**src/rtl/pipe_reg_skid_pkg.sv**
```systemverilog
// Shared types and helpers for the ALU datapath pipeline registers.
package alu_pkg;

  typedef enum logic [1:0] {
    EMPTY = 2'd0,
    ONE   = 2'd1,
    TWO   = 2'd2
  } pipe_state_t;

  // Default width of the output transfer counter.
  localparam int unsigned PIPE_CNT_W_DEF = 8;

  // Largest value held by a counter of the given width.
  function automatic longint unsigned pipe_cnt_max(input int unsigned w);
    return (64'd1 << w) - 64'd1;
  endfunction

  // Occupancy reported for each state; an illegal encoding reads as empty.
  function automatic logic [1:0] state_count(input pipe_state_t s);
    case (s)
      ONE:     return 2'd1;
      TWO:     return 2'd2;
      default: return 2'd0;
    endcase
  endfunction

endpackage

```
**src/rtl/pipe_reg_skid_if.sv**
```systemverilog
// Valid/ready handshake bundle for one pipeline stage: producer side (in_*)
// and consumer side (out_*).
interface pipe_reg_skid_if #(
  parameter int unsigned WIDTH = 16
) ();

  logic             in_valid;
  logic             in_ready;
  logic [WIDTH-1:0] in_data;
  logic             out_valid;
  logic             out_ready;
  logic [WIDTH-1:0] out_data;

  // Environment side: drives producer data and consumer ready.
  modport master (
    output in_valid, in_data, out_ready,
    input  in_ready, out_valid, out_data
  );

  // Pipeline register side.
  modport slave (
    input  in_valid, in_data, out_ready,
    output in_ready, out_valid, out_data
  );

endinterface

```
**src/rtl/pipe_reg_skid_reg_en.sv**
```systemverilog
// WIDTH-bit enabled data register with async reset and sync clear.
module reg_en #(
  parameter int unsigned      WIDTH     = 16,
  parameter logic [WIDTH-1:0] RESET_VAL = '0
) (
  input  logic             clk,
  input  logic             rst_n,
  input  logic             i_en,
  input  logic             i_clr,
  input  logic [WIDTH-1:0] i_d,
  output logic [WIDTH-1:0] o_q
);

  logic [WIDTH-1:0] r_q;

  // Clear wins over load; otherwise hold.
  always_ff @(posedge clk or negedge rst_n) begin
    if (!rst_n)     r_q <= RESET_VAL;
    else if (i_clr) r_q <= RESET_VAL;
    else if (i_en)  r_q <= i_d;
  end

  assign o_q = r_q;

endmodule

```
**src/rtl/pipe_reg_skid.sv**
```systemverilog
// Pipeline register with a 2-entry skid buffer: full throughput, registered
// in_ready (no out_ready -> in_ready combinational path), in-order delivery.
module pipe_reg_skid
  import alu_pkg::*;
#(
  parameter int unsigned      WIDTH     = 16,
  parameter logic [WIDTH-1:0] RESET_VAL = '0,
  parameter int unsigned      CNT_W     = PIPE_CNT_W_DEF
) (
  input  logic             clk,
  input  logic             rst_n,
  input  logic             flush,
  pipe_reg_skid_if.slave   bus,
  output logic [1:0]       count,
  output logic [CNT_W-1:0] xfer_cnt
);

  localparam logic [CNT_W-1:0] PIPE_CNT_MAX = CNT_W'(pipe_cnt_max(CNT_W));

  pipe_state_t      r_state;
  pipe_state_t      w_next_state;
  logic             r_in_ready;
  logic             r_out_valid;
  logic [CNT_W-1:0] r_xfer_cnt;

  logic             w_in_fire;
  logic             w_out_fire;
  logic             w_main_en;
  logic             w_skid_en;
  logic             w_clr;
  logic [WIDTH-1:0] w_main_d;
  logic [WIDTH-1:0] w_main_q;
  logic [WIDTH-1:0] w_skid_q;

  assign w_in_fire  = bus.in_valid  & r_in_ready;
  assign w_out_fire = r_out_valid   & bus.out_ready;

  // Next state and data-register load controls; flush overrides everything.
  always_comb begin
    w_next_state = r_state;
    w_main_en    = 1'b0;
    w_skid_en    = 1'b0;
    w_clr        = 1'b0;
    w_main_d     = bus.in_data;
    if (flush) begin
      w_next_state = EMPTY;
      w_clr        = 1'b1;
    end else begin
      case (r_state)
        EMPTY: begin
          if (w_in_fire) begin
            w_next_state = ONE;
            w_main_en    = 1'b1;
          end
        end
        ONE: begin
          if (w_in_fire && w_out_fire) begin
            w_main_en = 1'b1;
          end else if (w_in_fire) begin
            w_next_state = TWO;
            w_skid_en    = 1'b1;
          end else if (w_out_fire) begin
            w_next_state = EMPTY;
          end
        end
        TWO: begin
          // in_ready is low here, so only the drain side can move.
          if (w_out_fire) begin
            w_next_state = ONE;
            w_main_en    = 1'b1;
            w_main_d     = w_skid_q;
          end
        end
        default: w_next_state = EMPTY;
      endcase
    end
  end

  // State plus the registered handshake outputs, loaded from the next state.
  always_ff @(posedge clk or negedge rst_n) begin
    if (!rst_n) begin
      r_state     <= EMPTY;
      r_in_ready  <= 1'b1;
      r_out_valid <= 1'b0;
    end else begin
      r_state     <= w_next_state;
      r_in_ready  <= (w_next_state != TWO);
      r_out_valid <= (w_next_state != EMPTY);
    end
  end

  // Output transfer counter; counts through flush, cleared by reset only.
  always_ff @(posedge clk or negedge rst_n) begin
    if (!rst_n) begin
      r_xfer_cnt <= '0;
    end else if (w_out_fire) begin
      r_xfer_cnt <= (r_xfer_cnt == PIPE_CNT_MAX) ? '0 : r_xfer_cnt + 1'b1;
    end
  end

  reg_en #(
    .WIDTH     (WIDTH),
    .RESET_VAL (RESET_VAL)
  ) u_main (
    .clk   (clk),
    .rst_n (rst_n),
    .i_en  (w_main_en),
    .i_clr (w_clr),
    .i_d   (w_main_d),
    .o_q   (w_main_q)
  );

  reg_en #(
    .WIDTH     (WIDTH),
    .RESET_VAL (RESET_VAL)
  ) u_skid (
    .clk   (clk),
    .rst_n (rst_n),
    .i_en  (w_skid_en),
    .i_clr (w_clr),
    .i_d   (bus.in_data),
    .o_q   (w_skid_q)
  );

  // Occupancy decode from the state register.
  always_comb begin
    count = state_count(r_state);
  end

  assign bus.in_ready  = r_in_ready;
  assign bus.out_valid = r_out_valid;
  assign bus.out_data  = w_main_q;
  assign xfer_cnt      = r_xfer_cnt;

endmodule
```
**src/flat_wrapper.sv**
```systemverilog
// flat-port wrapper written by rule: the top's interface ports become plain ports
module pipe_reg_skid_flat import alu_pkg::*;
#(
  parameter int unsigned      WIDTH     = 16,
  parameter logic [WIDTH-1:0] RESET_VAL = '0,
  parameter int unsigned      CNT_W     = PIPE_CNT_W_DEF
)
  (clk, rst_n, flush, count, xfer_cnt, bus_in_valid, bus_in_data, bus_out_ready, bus_in_ready, bus_out_valid, bus_out_data);
  pipe_reg_skid_if #(.WIDTH(WIDTH)) bus_i ();
  input  logic clk;
  input  logic rst_n;
  input  logic flush;
  output logic [1:0] count;
  output logic [CNT_W-1:0] xfer_cnt;
  input wire logic [$bits(bus_i.in_valid)-1:0] bus_in_valid;
  input wire logic [$bits(bus_i.in_data)-1:0] bus_in_data;
  input wire logic [$bits(bus_i.out_ready)-1:0] bus_out_ready;
  output wire logic [$bits(bus_i.in_ready)-1:0] bus_in_ready;
  output wire logic [$bits(bus_i.out_valid)-1:0] bus_out_valid;
  output wire logic [$bits(bus_i.out_data)-1:0] bus_out_data;
  assign bus_i.in_valid = bus_in_valid;
  assign bus_i.in_data = bus_in_data;
  assign bus_i.out_ready = bus_out_ready;
  assign bus_in_ready = bus_i.in_ready;
  assign bus_out_valid = bus_i.out_valid;
  assign bus_out_data = bus_i.out_data;
  pipe_reg_skid #(.WIDTH(WIDTH), .RESET_VAL(RESET_VAL), .CNT_W(CNT_W)) u_core (.clk(clk), .rst_n(rst_n), .flush(flush), .bus(bus_i), .count(count), .xfer_cnt(xfer_cnt));
endmodule
```
**config.mk**
```make
export PLATFORM = ihp-sg13g2
export DESIGN_NAME = pipe_reg_skid_flat
export DESIGN_NICKNAME = d
export VERILOG_FILES = /design/src/rtl/pipe_reg_skid_pkg.sv /design/src/rtl/pipe_reg_skid_if.sv /design/src/rtl/pipe_reg_skid_reg_en.sv /design/src/rtl/pipe_reg_skid.sv /design/src/flat_wrapper.sv
export SDC_FILE = /design/constraint.sdc
export NUM_CORES = 1
export LEC_CHECK = 0
export ABC_AREA = 1
export BUFFER_PORTS_ARGS = -buffer_cell sg13g2_buf_2
export CORE_MARGIN = 22
export CORE_UTILIZATION = 49
export CTS_CLUSTER_SIZE = 6
export DETAILED_ROUTE_END_ITERATION = 8
export GPL_TIMING_DRIVEN = 1
export PLACE_DENSITY = 0.77
export SYNTH_ARGS = -nofsm -noshare
export SYNTH_HDL_FRONTEND = slang
export SYNTH_SLANG_ARGS = --single-unit
```
**constraint.sdc**
```tcl
create_clock -name clk -period 0.85 [get_ports clk]
set_input_delay 0.085 -clock clk [delete_from_list [all_inputs] [get_ports clk]]
set_output_delay 0.085 -clock clk [all_outputs]
set_load 0.03 [all_outputs]
```
**ihp-sg13g2_excerpts/config.mk**
```make
# Some lines of ihp-sg13g2/config.mk
# A value set with ?= is a default, which the design's own settings replace.
export DONT_USE_CELLS += \
sg13g2_lgcp_1 \
sg13g2_sighold \
sg13g2_slgcp_1 \
sg13g2_dfrbp_2
export CORE_MARGIN ?= 17.5
export PLACE_DENSITY ?= 0.65
export MIN_ROUTING_LAYER    ?= Metal2
export MAX_ROUTING_LAYER    ?= Metal5
```
**ihp-sg13g2_excerpts/tech.lef**
```lef
# Some lines of ihp-sg13g2/lef/sg13g2_tech.lef
LAYER Metal2
  TYPE ROUTING ;
  DIRECTION VERTICAL ;
  PITCH 0.48 ;
  WIDTH 0.20 ;
END Metal2
LAYER Metal3
  TYPE ROUTING ;
  DIRECTION HORIZONTAL ;
  PITCH 0.42 ;
  WIDTH 0.20 ;
END Metal3
LAYER Metal4
  TYPE ROUTING ;
  DIRECTION VERTICAL ;
  PITCH 0.48 ;
  WIDTH 0.20 ;
END Metal4
LAYER Metal5
  TYPE ROUTING ;
  DIRECTION HORIZONTAL ;
  PITCH 0.42 ;
  WIDTH 0.20 ;
END Metal5
# Some lines of ihp-sg13g2/lef/sg13g2_stdcell.lef
SITE CoreSite
  CLASS CORE ;
  SIZE 0.48 BY 3.78 ;
END CoreSite
```
**ihp-sg13g2_excerpts/setRC.tcl**
```tcl
# Some lines of ihp-sg13g2/setRC.tcl
# kohm/um and pF/um, for estimates until the routed wires are extracted.
set_layer_rc -layer Metal2 -resistance 2.53519E-03 -capacitance 1.69121E-04
set_layer_rc -layer Metal3 -resistance 1.54329E-03 -capacitance 1.82832E-04
set_layer_rc -layer Metal4 -resistance 6.31424E-04 -capacitance 1.66454E-04
set_layer_rc -layer Metal5 -resistance 6.84051E-04 -capacitance 8.57431E-05
set_wire_rc -signal -resistance 2.07259E-03 -capacitance 1.73072E-04
set_wire_rc -clock -resistance 2.48603E-03 -capacitance 1.44812E-04
```
**ihp-sg13g2_excerpts/cells.lib**
```liberty
/* Excerpt of the cell library that the flow read, with its values unchanged. Cells: for some kinds
   of gate, the type with the most instances after synthesis of run 1. Some cells of the worst setup
   path after layout of run 1 are included. Delay tables are given for some arcs of that path. Other
   cells, attributes and tables are omitted. */
/* ihp-sg13g2/lib/sg13g2_stdcell_typ_1p20V_25C.lib */
library (sg13g2_stdcell_typ_1p20V_25C) {
  delay_model : table_lookup;
  capacitive_load_unit (1,pf);
  leakage_power_unit : "1pW";
  time_unit : "1ns";
  voltage_unit : "1V";
  input_threshold_pct_fall : 50;
  input_threshold_pct_rise : 50;
  nom_temperature : 25;
  nom_voltage : 1.2;
  output_threshold_pct_fall : 50;
  output_threshold_pct_rise : 50;
  slew_lower_threshold_pct_fall : 20;
  slew_lower_threshold_pct_rise : 20;
  slew_upper_threshold_pct_fall : 80;
  slew_upper_threshold_pct_rise : 80;
  operating_conditions (sg13g2_stdcell_typ_1p20V_25C) {
    process : 1;
    temperature : 25;
    voltage : 1.2;
  }
  lu_table_template (TIMING_DELAY_7x7ds1) {
    variable_1 : input_net_transition;
    variable_2 : total_output_net_capacitance;
  }
  cell (sg13g2_buf_1) {
    area : 7.2576;
    cell_leakage_power : 110.317;
    pin (X) {
      direction : "output";
      function : "A";
    }
    pin (A) {
      direction : "input";
      capacitance : 0.00226339;
      rise_capacitance : 0.00229273;
      fall_capacitance : 0.00223405;
    }
  }
  cell (sg13g2_dfrbpq_1) {
    area : 48.9888;
    cell_leakage_power : 510.516;
    pin (Q) {
      direction : "output";
      function : "IQ";
    }
    pin (CLK) {
      direction : "input";
      capacitance : 0.00276968;
      rise_capacitance : 0.00296935;
      fall_capacitance : 0.00253673;
    }
    pin (D) {
      direction : "input";
      capacitance : 0.00141962;
      rise_capacitance : 0.00140953;
      fall_capacitance : 0.00142972;
    }
    pin (RESET_B) {
      direction : "input";
      capacitance : 0.00508666;
      rise_capacitance : 0.00509659;
      fall_capacitance : 0.00507838;
    }
    ff (IQ,IQN) {
      clear : "RESET_B'";
      clocked_on : "CLK";
      next_state : "D";
    }
  }
  cell (sg13g2_inv_1) {
    area : 5.4432;
    cell_leakage_power : 63.0032;
    pin (Y) {
      direction : "output";
      function : "!(A)";
    }
    pin (A) {
      direction : "input";
      capacitance : 0.00286745;
      rise_capacitance : 0.0029192;
      fall_capacitance : 0.00281571;
    }
  }
  cell (sg13g2_inv_4) {
    area : 10.8864;
    pin (Y) {
      direction : "output";
      function : "!(A)";
      timing () {
        related_pin : "A";
        timing_sense : negative_unate;
        timing_type : combinational;
        cell_rise (TIMING_DELAY_7x7ds1) {
          index_1 ("0.0186, 0.0966, 0.174, 0.3294, 0.6408, 1.263, 2.5074");
          index_2 ("0.001, 0.0936, 0.156, 0.2592, 0.432, 0.72, 1.2");
          values ( \
            "0.01671, 0.0844096, 0.127816, 0.19952, 0.319393, 0.519524, 0.852236", \
            "0.031066, 0.126824, 0.17191, 0.243966, 0.363921, 0.563875, 0.897199", \
            "0.0379709, 0.16034, 0.210845, 0.285806, 0.406411, 0.6062, 0.939507", \
            "0.0459545, 0.212193, 0.275806, 0.363018, 0.491678, 0.694287, 1.02737", \
            "0.0547583, 0.287164, 0.373185, 0.487323, 0.642389, 0.864387, 1.20605", \
            "0.0626853, 0.384039, 0.507319, 0.662527, 0.868879, 1.14411, 1.53181", \
            "0.0663318, 0.503964, 0.678712, 0.903827, 1.19042, 1.56368, 2.05668" \
          );
        }
      }
    }
    pin (A) {
      direction : "input";
      capacitance : 0.0112211;
      rise_capacitance : 0.0114223;
      fall_capacitance : 0.0110198;
    }
  }
  cell (sg13g2_nand2_1) {
    area : 7.2576;
    cell_leakage_power : 81.2456;
    pin (Y) {
      direction : "output";
      function : "!(A*B)";
    }
    pin (A) {
      direction : "input";
      capacitance : 0.00288593;
      rise_capacitance : 0.00292764;
      fall_capacitance : 0.00284422;
    }
    pin (B) {
      direction : "input";
      capacitance : 0.00297812;
      rise_capacitance : 0.00309603;
      fall_capacitance : 0.0028602;
    }
  }
  cell (sg13g2_o21ai_1) {
    area : 9.072;
    cell_leakage_power : 126.64;
    pin (Y) {
      direction : "output";
      function : "!((A1+A2)*B1)";
      timing () {
        related_pin : "A2";
        timing_sense : negative_unate;
        timing_type : combinational;
        cell_rise (TIMING_DELAY_7x7ds1) {
          index_1 ("0.0186, 0.0966, 0.174, 0.3294, 0.6408, 1.263, 2.5074");
          index_2 ("0.001, 0.0234, 0.039, 0.0648, 0.108, 0.18, 0.3");
          values ( \
            "0.0584838, 0.216364, 0.323736, 0.501108, 0.797254, 1.29094, 2.11355", \
            "0.0878974, 0.251992, 0.359716, 0.537206, 0.834034, 1.32767, 2.1505", \
            "0.108542, 0.286795, 0.394957, 0.572486, 0.869307, 1.3633, 2.186", \
            "0.138326, 0.351492, 0.466028, 0.646014, 0.942668, 1.43697, 2.25916", \
            "0.182284, 0.454787, 0.590403, 0.787454, 1.09313, 1.58775, 2.4096", \
            "0.246029, 0.602823, 0.773941, 1.01491, 1.36082, 1.8818, 2.7062", \
            "0.341258, 0.812032, 1.03885, 1.34698, 1.78162, 2.39048, 3.28783" \
          );
        }
      }
    }
    pin (A1) {
      direction : "input";
      capacitance : 0.00337155;
      rise_capacitance : 0.00346418;
      fall_capacitance : 0.00327892;
    }
    pin (A2) {
      direction : "input";
      capacitance : 0.0033406;
      rise_capacitance : 0.00352754;
      fall_capacitance : 0.00315366;
    }
    pin (B1) {
      direction : "input";
      capacitance : 0.00320963;
      rise_capacitance : 0.00329962;
      fall_capacitance : 0.00311964;
    }
  }
}
```
Word level (Yosys, flattened, before mapping)
Index checks and enable logic that the tools add are counted.

word-level totals
  input port bits = 21
  register bits = 44

operators by class
  muxes and demuxes = 25
  eq/ne operators = 4
  reductions and logical operators = 5
  $add $sub $neg = 1
  bitwise gates (word level) = 2

operators with widths
  cell                                                  number
  two-way mux 16 bit                                    7
  two-way mux 2 bit                                     6
  adder 8 x 1 -> 8 bit (second input constant)          1
  equality test 8 bit (second input constant)           1
  two-way mux 1 bit                                     8
  two-way mux 8 bit                                     1
  case mux 2 bit (3 select lines)                       1
  nonzero test 2 bit                                    3
  case mux 2 bit (2 select lines)                       1
  case mux 1 bit (3 select lines)                       1
  bitwise AND 1 bit                                     2
  equality test 2 x 1 -> 1 bit (second input constant)  1
  equality test 2 bit (second input constant)           1
  zero test 2 bit                                       1
  != test 2 bit (second input constant)                 1
  logical AND 1 bit                                     1

Logic depth before layout (Yosys ltp)
Gate-level depths: netlist of run 1.

  word-level depth = 7
  gate-level depth with buffers = 8

Hierarchy
From an unflattened synthesis of run 1, not the netlist that was laid out.

unflattened totals
  cells, all modules = 219
  area, all modules = 3833.8 um^2

modules (own cells, without submodules)
  module         instances  area each (um^2)  cells each  seq. area each (um^2)
  reg_en         2          1242.9            70          783.8
  pipe_reg_skid  1          1348.1            79          587.9

Worst setup path before layout of run 1
Ideal clock, no wire load.

  path type = flip-flop to flip-flop
  start point = register u_core.r_state[0]
  end point = register u_core.u_skid.r_q[10] (netlist: u_core.u_skid.o_q[10])
  clock period less this slack = 1.050 ns
  slack = -0.200 ns
  path buffers = 1
  data arrival time = 0.922 ns
  cell stages (with the launch flop) = 8
  cells stage by stage = dfrbpq_1 inv_4 nor2_2 nand3_1 nor2_2 buf_8 nand2_2 o21ai_1

between the ends
  cells in the longest elaborated chain, start to end = 4

RTL lines
  item                          RTL line                    RTL
  from (decl)                   pipe_reg_skid.sv:20         pipe_state_t r_state;
  from (signal assigned)        pipe_reg_skid.sv:86         r_state <= w_next_state;
  equality test 2 x 1 -> 1 bit  pipe_reg_skid.sv:49         case (r_state)
  two-way mux 1 bit             pipe_reg_skid.sv:49
  two-way mux 1 bit             pipe_reg_skid.sv:45         if (flush) begin
  nonzero test 2 bit (no line)  n/a
  to (signal assigned)          pipe_reg_skid_reg_en.sv:20  else if (i_en) r_q <= i_d;
  to (decl)                     pipe_reg_skid_reg_en.sv:14  logic [WIDTH-1:0] r_q;

Every way passes these cells.
A chain may end at the register's enable or synchronous reset.

Final worst setup path of run 1
  start point = register u_core.r_out_valid (netlist: u_core.bus.out_valid)
  end point = register u_core.u_main.r_q[14] (netlist: u_core.u_main.o_q[14])

between the ends
  cells in the longest elaborated chain, start to end = 6
  elaborated cells on any way between the ends = 12
  classes of those cells = 9 x mux; 1 x bitwise; 2 x reduce/logical

RTL lines
  item                                                                   RTL line                                         RTL
  from (decl)                                                            pipe_reg_skid.sv:23                              logic r_out_valid;
  from (signal assigned)                                                 pipe_reg_skid.sv:88                              r_out_valid <= (w_next_state != EMPTY);
  bitwise AND 1 bit *                                                    pipe_reg_skid.sv:36                              assign w_out_fire = r_out_valid & bus.out_ready;
  logical AND 1 bit or two-way mux 16 bit (tied branches)                pipe_reg_skid.sv:57, pipe_reg_skid.sv:68
  two-way mux 1 bit or two-way mux 16 bit (tied branches)                pipe_reg_skid.sv:57, pipe_reg_skid.sv:49
  case mux 1 bit (3 select lines) or two-way mux 16 bit (tied branches)  pipe_reg_skid.sv:49, pipe_reg_skid.sv:45
  two-way mux 1 bit or two-way mux 16 bit (tied branches)                pipe_reg_skid.sv:45, pipe_reg_skid_reg_en.sv:20
  nonzero test 2 bit (no line) or two-way mux 16 bit (tied branches)     n/a
  to (signal assigned)                                                   pipe_reg_skid_reg_en.sv:20
  to (decl)                                                              pipe_reg_skid_reg_en.sv:14

Every way passes the cells marked *; elsewhere a longest branch is shown, timed or not. The select of a mux whose other input is x is not followed.

The excerpt's cells in the synthesized netlist of run 1
instances and area
  cell type                      number  area of all instances (um^2)
  nand2_1                        50      362.9
  dfrbpq_1                       44      2155.5
  o21ai_1                        32      290.3
  inv_1                          24      130.6
  buf_1                          7       50.8
  inv_4                          2       21.8
  types not in the excerpt (15)  79      838.3
  total                          238     3850.2

Slew, load and delay along the final worst setup path of run 1
Extracted parasitics: loads include the wires, and delays are computed at the effective capacitance, not at the whole load.

start of the path
  path type = flip-flop to flip-flop
  launch clock arrival = 0.2201 ns

arcs
  cell type  pins      transitions   input wire delay (ns)  slew at the input (ns)  fanout  output load (pF)  cell delay (ns)
  dfrbpq_2   CLK -> Q  rise -> rise  0.0000                 0.0412                  2       0.0100            0.1924
  nand2_2    A -> Y    rise -> fall  0.0001                 0.0347                  6       0.0313            0.1012
  inv_4      A -> Y    fall -> rise  0.0004                 0.1032                  4       0.0190            0.0507
  nand2_2    A -> Y    rise -> fall  0.0002                 0.0398                  3       0.0239            0.0863
  buf_8      A -> X    fall -> fall  0.0005                 0.0854                  3       0.0347            0.1068
  buf_16     A -> X    fall -> fall  0.0004                 0.0297                  4       0.0272            0.0730
  o21ai_1    A2 -> Y   fall -> rise  0.0002                 0.0213                  1       0.0099            0.1221
  nand3_1    B -> Y    rise -> fall  0.0002                 0.1290                  1       0.0050            0.1135
  nand2_1    A -> Y    fall -> rise  0.0001                 0.0757                  1       0.0023            0.0426

at the end point
  data arrival time = 1.1107 ns
  required time = 0.9582 ns
  slack = -0.1525 ns

==> impl_metrics.yaml, run 1 <==
status:
  outcome: "finished with violations"
  violations: "setup timing"
global_routing:
  grt_usage_pct: 6.16
  grt_antenna_before_repair: 0
  gr-total-overflow: 0
  grt_max_degree: 9
  grt_pass1_wl_um: 12000
  grt_pass1_vias: 1959
route:
  vias_per_cell: 5.57
  drcViolationCount: 0
  ant_nets: 0
  drtIter0Drc: 87
  routed_wl_um: 7700
  routedWlPerCell_um: 22.1
  vias: 1944
  drt-pass1-iter-count: 4
cts:
  clock_sinks: 44
  clk_pin_slew_ps: 40
  cts_tree: "built"
  cts-root-buf: "buf_4"
  clk_path_buf_depth: 2
  numCtsBuffers: 9
  ctsHtreeMaxLevel: 3
  clk_latency_ps: 230
timing:
  worst_pin_slew_ps: 231
  grt_setup_unrepaired: "yes"
  fmax_mhz: 998
  maxSlewHeadroom_pct: 90.8
  drv_fanout: 0
  clock_skew_ps: 6.26
  hold_viol: 0
  slew_violations: 0
  fin_crit_sh_pct: 118
  finalWorstSetupSlack_ps: -153
  period_minus_slack_ps: 1000
  setup_viol: 40
floorplanning:
  die_h_um: 133
  start_util_pct: 50.1
  rows: 23
  io_pins: 49
  die_w_um: 133
  core_sq_um: 7680
  die_area_sq_um: 17600
  tapCellCount: 0
worst_setup_path:
  r2r_cells: 8
  r2r_start: "u_core.bus.out_valid"
  crit_required_ps: 960
  startpoint_type: "flip-flop"
  crit_end: "u_core.u_main.o_q[14]"
  cp.arrival_ps: 1110
  r2r_slack_ps: -150
  crit_path_start: "u_core.bus.out_valid"
  endpoint_kind: "flip-flop"
  worst-path-max-fanout: 6
  rr_endpoint: "u_core.u_main.o_q[14]"
  crit_type: "flip-flop to flip-flop"
yosys:
  synth_warnings: 1
  yosysSeqAreaShare_pct: 56.0
  synth_area_sq_um: 3850
  syn_nets: 259
  synth_compound_area_share_pct: 8.72
  yosys.area_share.simple_pct: 26.0
  syn_avg_cell_area_sq_um: 16.2
  syn-instance-count: 238
  synth-seq-cells: 44
  ys_types: 21
  synth_comb_area_leader: "simple AND/OR/NAND/NOR gates"
  synth_mux_area_share_pct: 0
  synth_xor_area_share_pct: 1.89
min_path:
  holdCritPathClass: "primary input to flip-flop"
placed_design:
  place.gp.congestion: 0.529
  hpwl_um: 5910
  portBuffers: 48
  placed_cell_area_sq_um: 4700
final_layout:
  nets: 365
  finalInstanceArea_sq_um: 5130
  diodes: 0
  fill_cells: 355
  syn2layout_area_growth_pct: 33.1
  drive_above_1_share_pct: 35.2
pwr:
  leakagePower_nw: 200
  total_power_mw: 5.04
  peakVddDrop_uv: 8280
  powerDensity_nw_per_um2: 984
job:
  drv_cap: 0
## cell usage in the layout (no fill, tap or decap), types with 6 or more instances in the layout
cell / n
nor2_2: 6
buf_4: 16
dfrbpq_1: 40
buf_1: 29
nand3_1: 20
inv_1: 26
o21ai_1: 32
buf_8: 14
buf_2: 59
nand2_1: 47
nand4_1: 17
nand2_2: 17
## sequential cells by signal, summed over array words and instances, names as in the netlist
register,cells
u_core.xfer_cnt,8
u_core.bus.out_valid,1
u_core.r_state,2
u_core.u_skid.o_q,16
u_core.u_main.o_q,16
u_core.bus.in_ready,1
## worst max-delay path, cell delays in order (launching register included)
cell	delay, ps
dfrbpq_2	190
nand2_2	100
inv_4	50
nand2_2	90
buf_8	110
buf_16	70
o21ai_1	120
nand3_1	110
nand2_1	40
## repair_timing
item                                    CTS  global route
endpoints found under the setup margin   40            43
setup buffers                             9             4
pin swaps                                11            18
resized for setup                        11            20
hold buffers                              0             0
## cells by family after synthesis
| group | after synthesis |
|---|---|
| AND/OR/NAND/NOR | 114 |
| flip-flops | 44 |
| buffers and inverters | 39 |
| AO/OA/AOI/OAI | 36 |
| XOR/XNOR | 5 |
## cells in the mapped netlist (all sizes together)
cell type	number	area [sq um]
nand4	17	185
dfrbpq	44	2160
buf	12	125
nand2	64	515
nor2	9	83.5
xnor2	4	58.1
a21o	1	12.7
nand3	20	181
inv	27	160
a21oi	3	32.7
xor2	1	14.5
o21ai	32	290
nor3	2	18.1
nor2b	2	18.1
## per-layer routing
metal	share of wire, %	track usage (%)	wire, um
Metal2	56	16.2	4300
Metal3	42	9.29	3240
Metal4	2.1	0	160
Metal5	0	0	0
## worst min-delay path by stage
stage / from / endpoint / cells past startpoint
floorplan: rst_n / u_core.bus.in_ready / 0
global placement: bus_in_data[1] / u_core.u_skid.o_q[1] / 3
detailed placement: bus_in_data[6] / u_core.u_skid.o_q[6] / 3
CTS: bus_in_data[6] / u_core.u_skid.o_q[6] / 3
global route: bus_in_data[11] / u_core.u_skid.o_q[11] / 3
finish: bus_in_data[6] / u_core.u_skid.o_q[6] / 3
## cell type report
class | count | area (sq um) | area share, %
Timing Repair Buffer | 107 | 1200 | 23.4
Clock inverter | 4 | 21.8 | 0.425
Inverter | 27 | 163 | 3.19
Sequential cell | 44 | 2160 | 42.2
Multi-Input combinational cell | 155 | 1420 | 27.8
Clock buffer | 12 | 152 | 2.97
## stage by stage
stage                     worst slack (ps)  setup TNS [ps]  cells  hold slack, ps  util, %
after global placement                -104           -1960    322             255     61.3
after CTS                             -109           -3230    347            16.4     65.2
final                                 -153           -3360    349            25.5     66.8
after floorplan                       -193           -4410    238             178        -
after detailed placement              -122           -2710    322             257     61.3
after global routing                  -241           -6560    349            7.37     66.8
## where the power goes
group | switching (mW) | internal, mW
Sequential | 0.104 | 3.11
Clock | 0.459 | 0.443
Combinational | 0.545 | 0.380
No activity file was read; power rests on OpenSTA's default activity.
==> inputs of run 2 (changes only) <==
--- a/config.mk
+++ b/config.mk
@@ -12,7 +12,7 @@
 export CTS_CLUSTER_SIZE = 6
 export DETAILED_ROUTE_END_ITERATION = 8
 export GPL_TIMING_DRIVEN = 1
-export PLACE_DENSITY = 0.77
+export PLACE_DENSITY = 0.76
 export SYNTH_ARGS = -nofsm -noshare
 export SYNTH_HDL_FRONTEND = slang
 export SYNTH_SLANG_ARGS = --single-unit
==> run 2 against run 1 <==
  * The flow still finishes with violations (setup timing)
  * Maximum frequency decreased by 1.5%
  * Setup slack got worse by 15 ps
  * Sequential power about the same
  * Critical endpoint is now u_core.u_main.o_q[15]
==> impl_metrics.yaml, run 2 (synthesized netlist as in run 1, its figures left out) <==
final_layout:
  fill_cells: 368
  nets: 367
  syn2layout_area_growth_pct: 36.8
  diodes: 0
  layout_common_cells: "buf_2, dfrbpq_1, nand2_1, o21ai_1"
  multiInputGateArea_sq_um: 1470
  drive_above_1_share_pct: 39.3
  fin_util_pct: 68.6
  layout_commonest_cell: "buf_2"
  finalInstanceArea_sq_um: 5270
  area.sequential_sq_um: 2160
  finalNonFillerCells: 351
worst_setup_path:
  cp_slowest_stage_delay_ps: 210
  cpMaxStageDelayCell: "dfrbpq_2"
  endpoint_kind: "flip-flop"
  crit_type: "flip-flop to flip-flop"
  worst-path-max-fanout: 8
  crit_required_ps: 960
  startpoint_type: "flip-flop"
  crit_top_cell: "nand2_2"
  path_delay_family: "simple AND/OR/NAND/NOR gates"
  cp_num_buf_inv: 3
  worstPathCellList: "inv_4 -> buf_1 -> nand2_2 -> nor2_2 -> a21oi_2 -> nand2_2 -> buf_8 -> nand3_1 -> nand2_1"
  cp.arrival_ps: 1120
pwr:
  seq_power_share_pct: 63.0
  total_power_mw: 5.11
  peakVddDrop_uv: 10400
  swShare_pct: 22.6
  powerDensity_nw_per_um2: 970
  switchingPower_mw: 1.15
  pwr-share-comb_pct: 18.8
  internal_power_mw: 3.96
  p_clk_share_pct: 18.2
  leakagePower_nw: 192
cts:
  clk_latency_ps: 230
  clock_sinks: 44
  cts_tree: "built"
  numCtsBuffers: 9
  clk_path_buf_depth: 2
  ctsHtreeMaxLevel: 3
  clk_pin_slew_ps: 50
  cts-root-buf: "buf_4"
floorplanning:
  rows: 23
  die_h_um: 133
  tapCellCount: 0
  io_pins: 49
  die_area_sq_um: 17600
  core_sq_um: 7680
  die_w_um: 133
  start_util_pct: 50.1
route:
  vias_per_cell: 5.48
  drt-pass1-iter-count: 4
  routed_wl_um: 7920
  drtIter0Drc: 73
  routedWlPerCell_um: 22.6
  ant_nets: 0
  drcViolationCount: 0
  vias: 1925
timing:
  hold_ws_ps: 17.9
  clock_skew_ps: 9.81
  worst_pin_slew_ps: 233
  drv_fanout: 0
  setup_tns_ps: -3590
  hold_viol: 0
  maxSlewHeadroom_pct: 90.7
  fin_crit_sh_pct: 120
  grt_setup_unrepaired: "yes"
  fmax_mhz: 983
  slew_violations: 0
  finalWorstSetupSlack_ps: -168
  setup_viol: 40
  period_minus_slack_ps: 1020
placed_design:
  place.gp.congestion: 0.527
  portBuffers: 48
  hpwl_um: 5840
  placed_cell_area_sq_um: 4660
  numPlacedInstances: 325
  place_ws_ps: -112
min_path:
  holdCritPathClass: "primary input to flip-flop"
global_routing:
  grt_max_degree: 9
  grt_usage_pct: 6.18
  grt_antenna_before_repair: 0
  grt_pass1_vias: 1991
  gr-total-overflow: 0
  grt_pass1_wl_um: 12100
status:
  outcome: "finished with violations"
  violations: "setup timing"
job:
  drv_cap: 0
[run 2: cell count changes in the layout (fill, tap and decap cells not counted), sizes merged]
cell	change
dlygate4sd3	+2
[run 2: final timing paths]
path	startpoint	to	slack [ps]	depth (start not counted)
worst min-delay path	bus_in_data[7]	u_core.u_skid.o_q[7]	20	3
worst min register to register	u_core.u_main.o_q[11]	u_core.u_main.o_q[11]	310	2
worst max register to register	u_core.r_state[0]	u_core.u_main.o_q[15]	-170	9
max in group asynchronous	rst_n	u_core.bus.in_ready	440	3
worst max-delay path	u_core.r_state[0]	u_core.u_main.o_q[15]	-170	9
min in group asynchronous	rst_n	u_core.u_main.o_q[5]	80	1
[run 2: routing by layer]
layer	wire length, um	vias to the layer above	track usage [%]
Metal1	-	1035	-
Metal2	4460	870	15.9
Metal3	3320	20	9.56
Metal4	141	0	0
Metal5	0	-	0
[run 2: what timing repair did]
item                                   4_1_cts  5_1_grt
hold buffers                                 0        2
setup buffers                                6        7
setup endpoints to repair                   39       43
endpoints found under the hold margin        0        2
pin swaps                                   10       14
gates resized for setup                     23       30
[run 2: cell type report]
class,count,share of cell area (%)
clock buffers,12,2.89
clock inverters,4,0.413
inverters,27,3.17
multi-input cells,155,27.9
flip-flops and latches,44,41.1
repair buffers,109,24.5
[run 2: power by group through the flow]
stage	logic (mW)	clock network, mW	registers [mW]
6_report	0.961	0.931	3.22
2_1_floorplan	0.284	0	3.42
3_5_place_dp	0.853	0	3.25
5_1_grt	1.03	1.03	3.24
3_3_place_gp	0.834	0	3.25
4_1_cts	0.902	0.948	3.22
[run 2: worst min-delay path: cells and delay by family]
family	cells	cell delay, ps
AO/OA/AOI/OAI	1	40
buffers and inverters	1	60
AND/OR/NAND/NOR	1	30
==> inputs of run 3 (changes only) <==
==> constraint.sdc (replaced) <==
create_clock -name clk -period 0.85 [get_ports clk]
set_input_delay 0.085 -clock clk [delete_from_list [all_inputs] [get_ports clk]]
set_output_delay 0.085 -clock clk [all_outputs]
set_load 0.005 [all_outputs]
==> run 3 against run 2 <==
  * Global-route usage fell by 0.23 points
  * Highest routed layer unchanged
  * First-iteration DRC count rose by 73%
  * Critical path type unchanged
  * Total power fell by 4.4%
  * The flow still finishes with violations (setup timing)
  * Sequential share of layout area rose by 0.74 points
==> impl_metrics.yaml, run 3 (synthesized netlist as in run 1, its figures left out) <==
global_routing:
  gr-total-overflow: 0
  grt_usage_pct: 5.95
  grt_antenna_before_repair: 0
  grt_pass1_vias: 1989
  grt_pass1_wl_um: 11700
  grt_max_degree: 9
route:
  wl_metal2_um: 4320
  wl_metal4_um: 98
  vias_per_cell: 5.41
  route.metal3.wl_um: 3200
  vias: 1911
  routed_wl_um: 7620
  routedWlPerCell_um: 21.6
  drt-pass1-iter-count: 4
  ant_nets: 0
  drtIter0Drc: 126
  drcViolationCount: 0
cts:
  clk_latency_ps: 230
  ctsHtreeMaxLevel: 3
  cts-root-buf: "buf_4"
  clock_sinks: 44
  clk_path_buf_depth: 2
  numCtsBuffers: 9
  cts_tree: "built"
  clk_pin_slew_ps: 50
timing:
  setup_tns_ps: -3080
  grt_setup_unrepaired: "yes"
  worst_pin_slew_ps: 177
  fmax_mhz: 1010
  fin_crit_sh_pct: 116
  drv_fanout: 0
  maxSlewHeadroom_pct: 92.9
  hold_viol: 0
  slew_violations: 0
  setup_viol: 39
  finalWorstSetupSlack_ps: -140
  period_minus_slack_ps: 990
  clock_skew_ps: 6.16
floorplanning:
  io_pins: 49
  die_w_um: 133
  die_area_sq_um: 17600
  rows: 23
  core_sq_um: 7680
  start_util_pct: 50.1
  die_h_um: 133
  tapCellCount: 0
worst_setup_path:
  worstPathCellList: "inv_2 -> nor2_2 -> buf_2 -> a21oi_2 -> buf_1 -> nand2_2 -> buf_8 -> nand3_1 -> nand2_1"
  r2r_slack_ps: -140
  startpoint_type: "flip-flop"
  crit_required_ps: 960
  rr_endpoint: "u_core.u_main.o_q[15]"
  cp_slowest_stage_delay_ps: 200
  path_delay_family: "buffers and inverters"
  r2r_start: "u_core.r_state[1]"
  path_depth: 9
  r2r_cells: 9
  cp_num_buf_inv: 4
  crit_end: "u_core.u_main.o_q[15]"
  crit_type: "flip-flop to flip-flop"
  cp.arrival_ps: 1100
  cpMaxStageDelayCell: "dfrbpq_2"
  worst-path-max-fanout: 7
  crit_path_start: "u_core.r_state[1]"
  endpoint_kind: "flip-flop"
placed_design:
  portBuffers: 48
  hpwl_um: 5800
  numPlacedInstances: 326
  place_ws_ps: -104
  place.gp.congestion: 0.517
status:
  violations: "setup timing"
  outcome: "finished with violations"
final_layout:
  diodes: 0
  nets: 369
  finalNonFillerCells: 353
  fin_util_pct: 67.3
  layout_common_cells: "buf_2, dfrbpq_1, nand2_1, buf_1, o21ai_1"
  syn2layout_area_growth_pct: 34.3
  layout_commonest_cell: "buf_2"
  drive_above_1_share_pct: 38.0
pwr:
  powerDensity_nw_per_um2: 945
  total_power_mw: 4.89
  peakVddDrop_uv: 6090
  leakagePower_nw: 195
min_path:
  holdCritPathClass: "primary input to flip-flop"
job:
  drv_cap: 0
-- run 3: changes by cell type in the layout (fill, tap and decap cells not counted), sizes merged --
| cell | delta |
|---|---|
| buf | +3 |
| dlygate4sd3 | -1 |
-- run 3: repair_timing --
item / 4_1_cts / 5_1_grt
hold endpoints to repair: 0 / 1
hold buffers: 0 / 1
pin swaps: 17 / 16
setup buffers: 5 / 6
gates resized for setup: 20 / 17
setup endpoints to repair: 42 / 44
-- run 3: worst min-delay path by stage --
stage                   startpoint              endpoint  slack (ps)  cells past startpoint
detailed placement  bus_in_data[0]  u_core.u_skid.o_q[0]         260                      3
CTS                 bus_in_data[3]  u_core.u_skid.o_q[3]          10                      3
finish              bus_in_data[6]  u_core.u_skid.o_q[6]          20                      3
global placement    bus_in_data[0]  u_core.u_skid.o_q[0]         260                      3
global route        bus_in_data[8]  u_core.u_skid.o_q[8]           6                      3
floorplan                    rst_n   u_core.bus.in_ready         180                      0
-- run 3: metal layers --
layer	GRT usage, %	vias up	part of all wire, %
Metal5	0	-	0
Metal4	0	0	1.3
Metal3	8.95	25	42
Metal2	15.7	837	57
Metal1	-	1049	-
-- run 3: power breakdown --
part | internal (mW) | switching, mW
sequential | 3.11 | 0.103
combinational | 0.390 | 0.372
clock | 0.443 | 0.470
total | 3.94 | 0.945
-- run 3: metrics by stage --
stage	cell area (sq um)	hold slack, ps
after detailed placement	4740	260
after global routing	5170	5.55
after global placement	4740	257
after floorplan	3850	178
final	5170	22.1
after CTS	5030	12.2
-- run 3: final cells by class --
class	count	area, sq um
clock inverters	4	21.8
repair buffers	111	1200
multi-input cells	155	1470
inverters	27	165
fillers	369	2510
flip-flops and latches	44	2160
clock buffers	12	152
-- run 3: tightest hold or removal path, stage by stage --
cell and delay (ps):
buf_2 70, nand2_2 30, o21ai_1 40
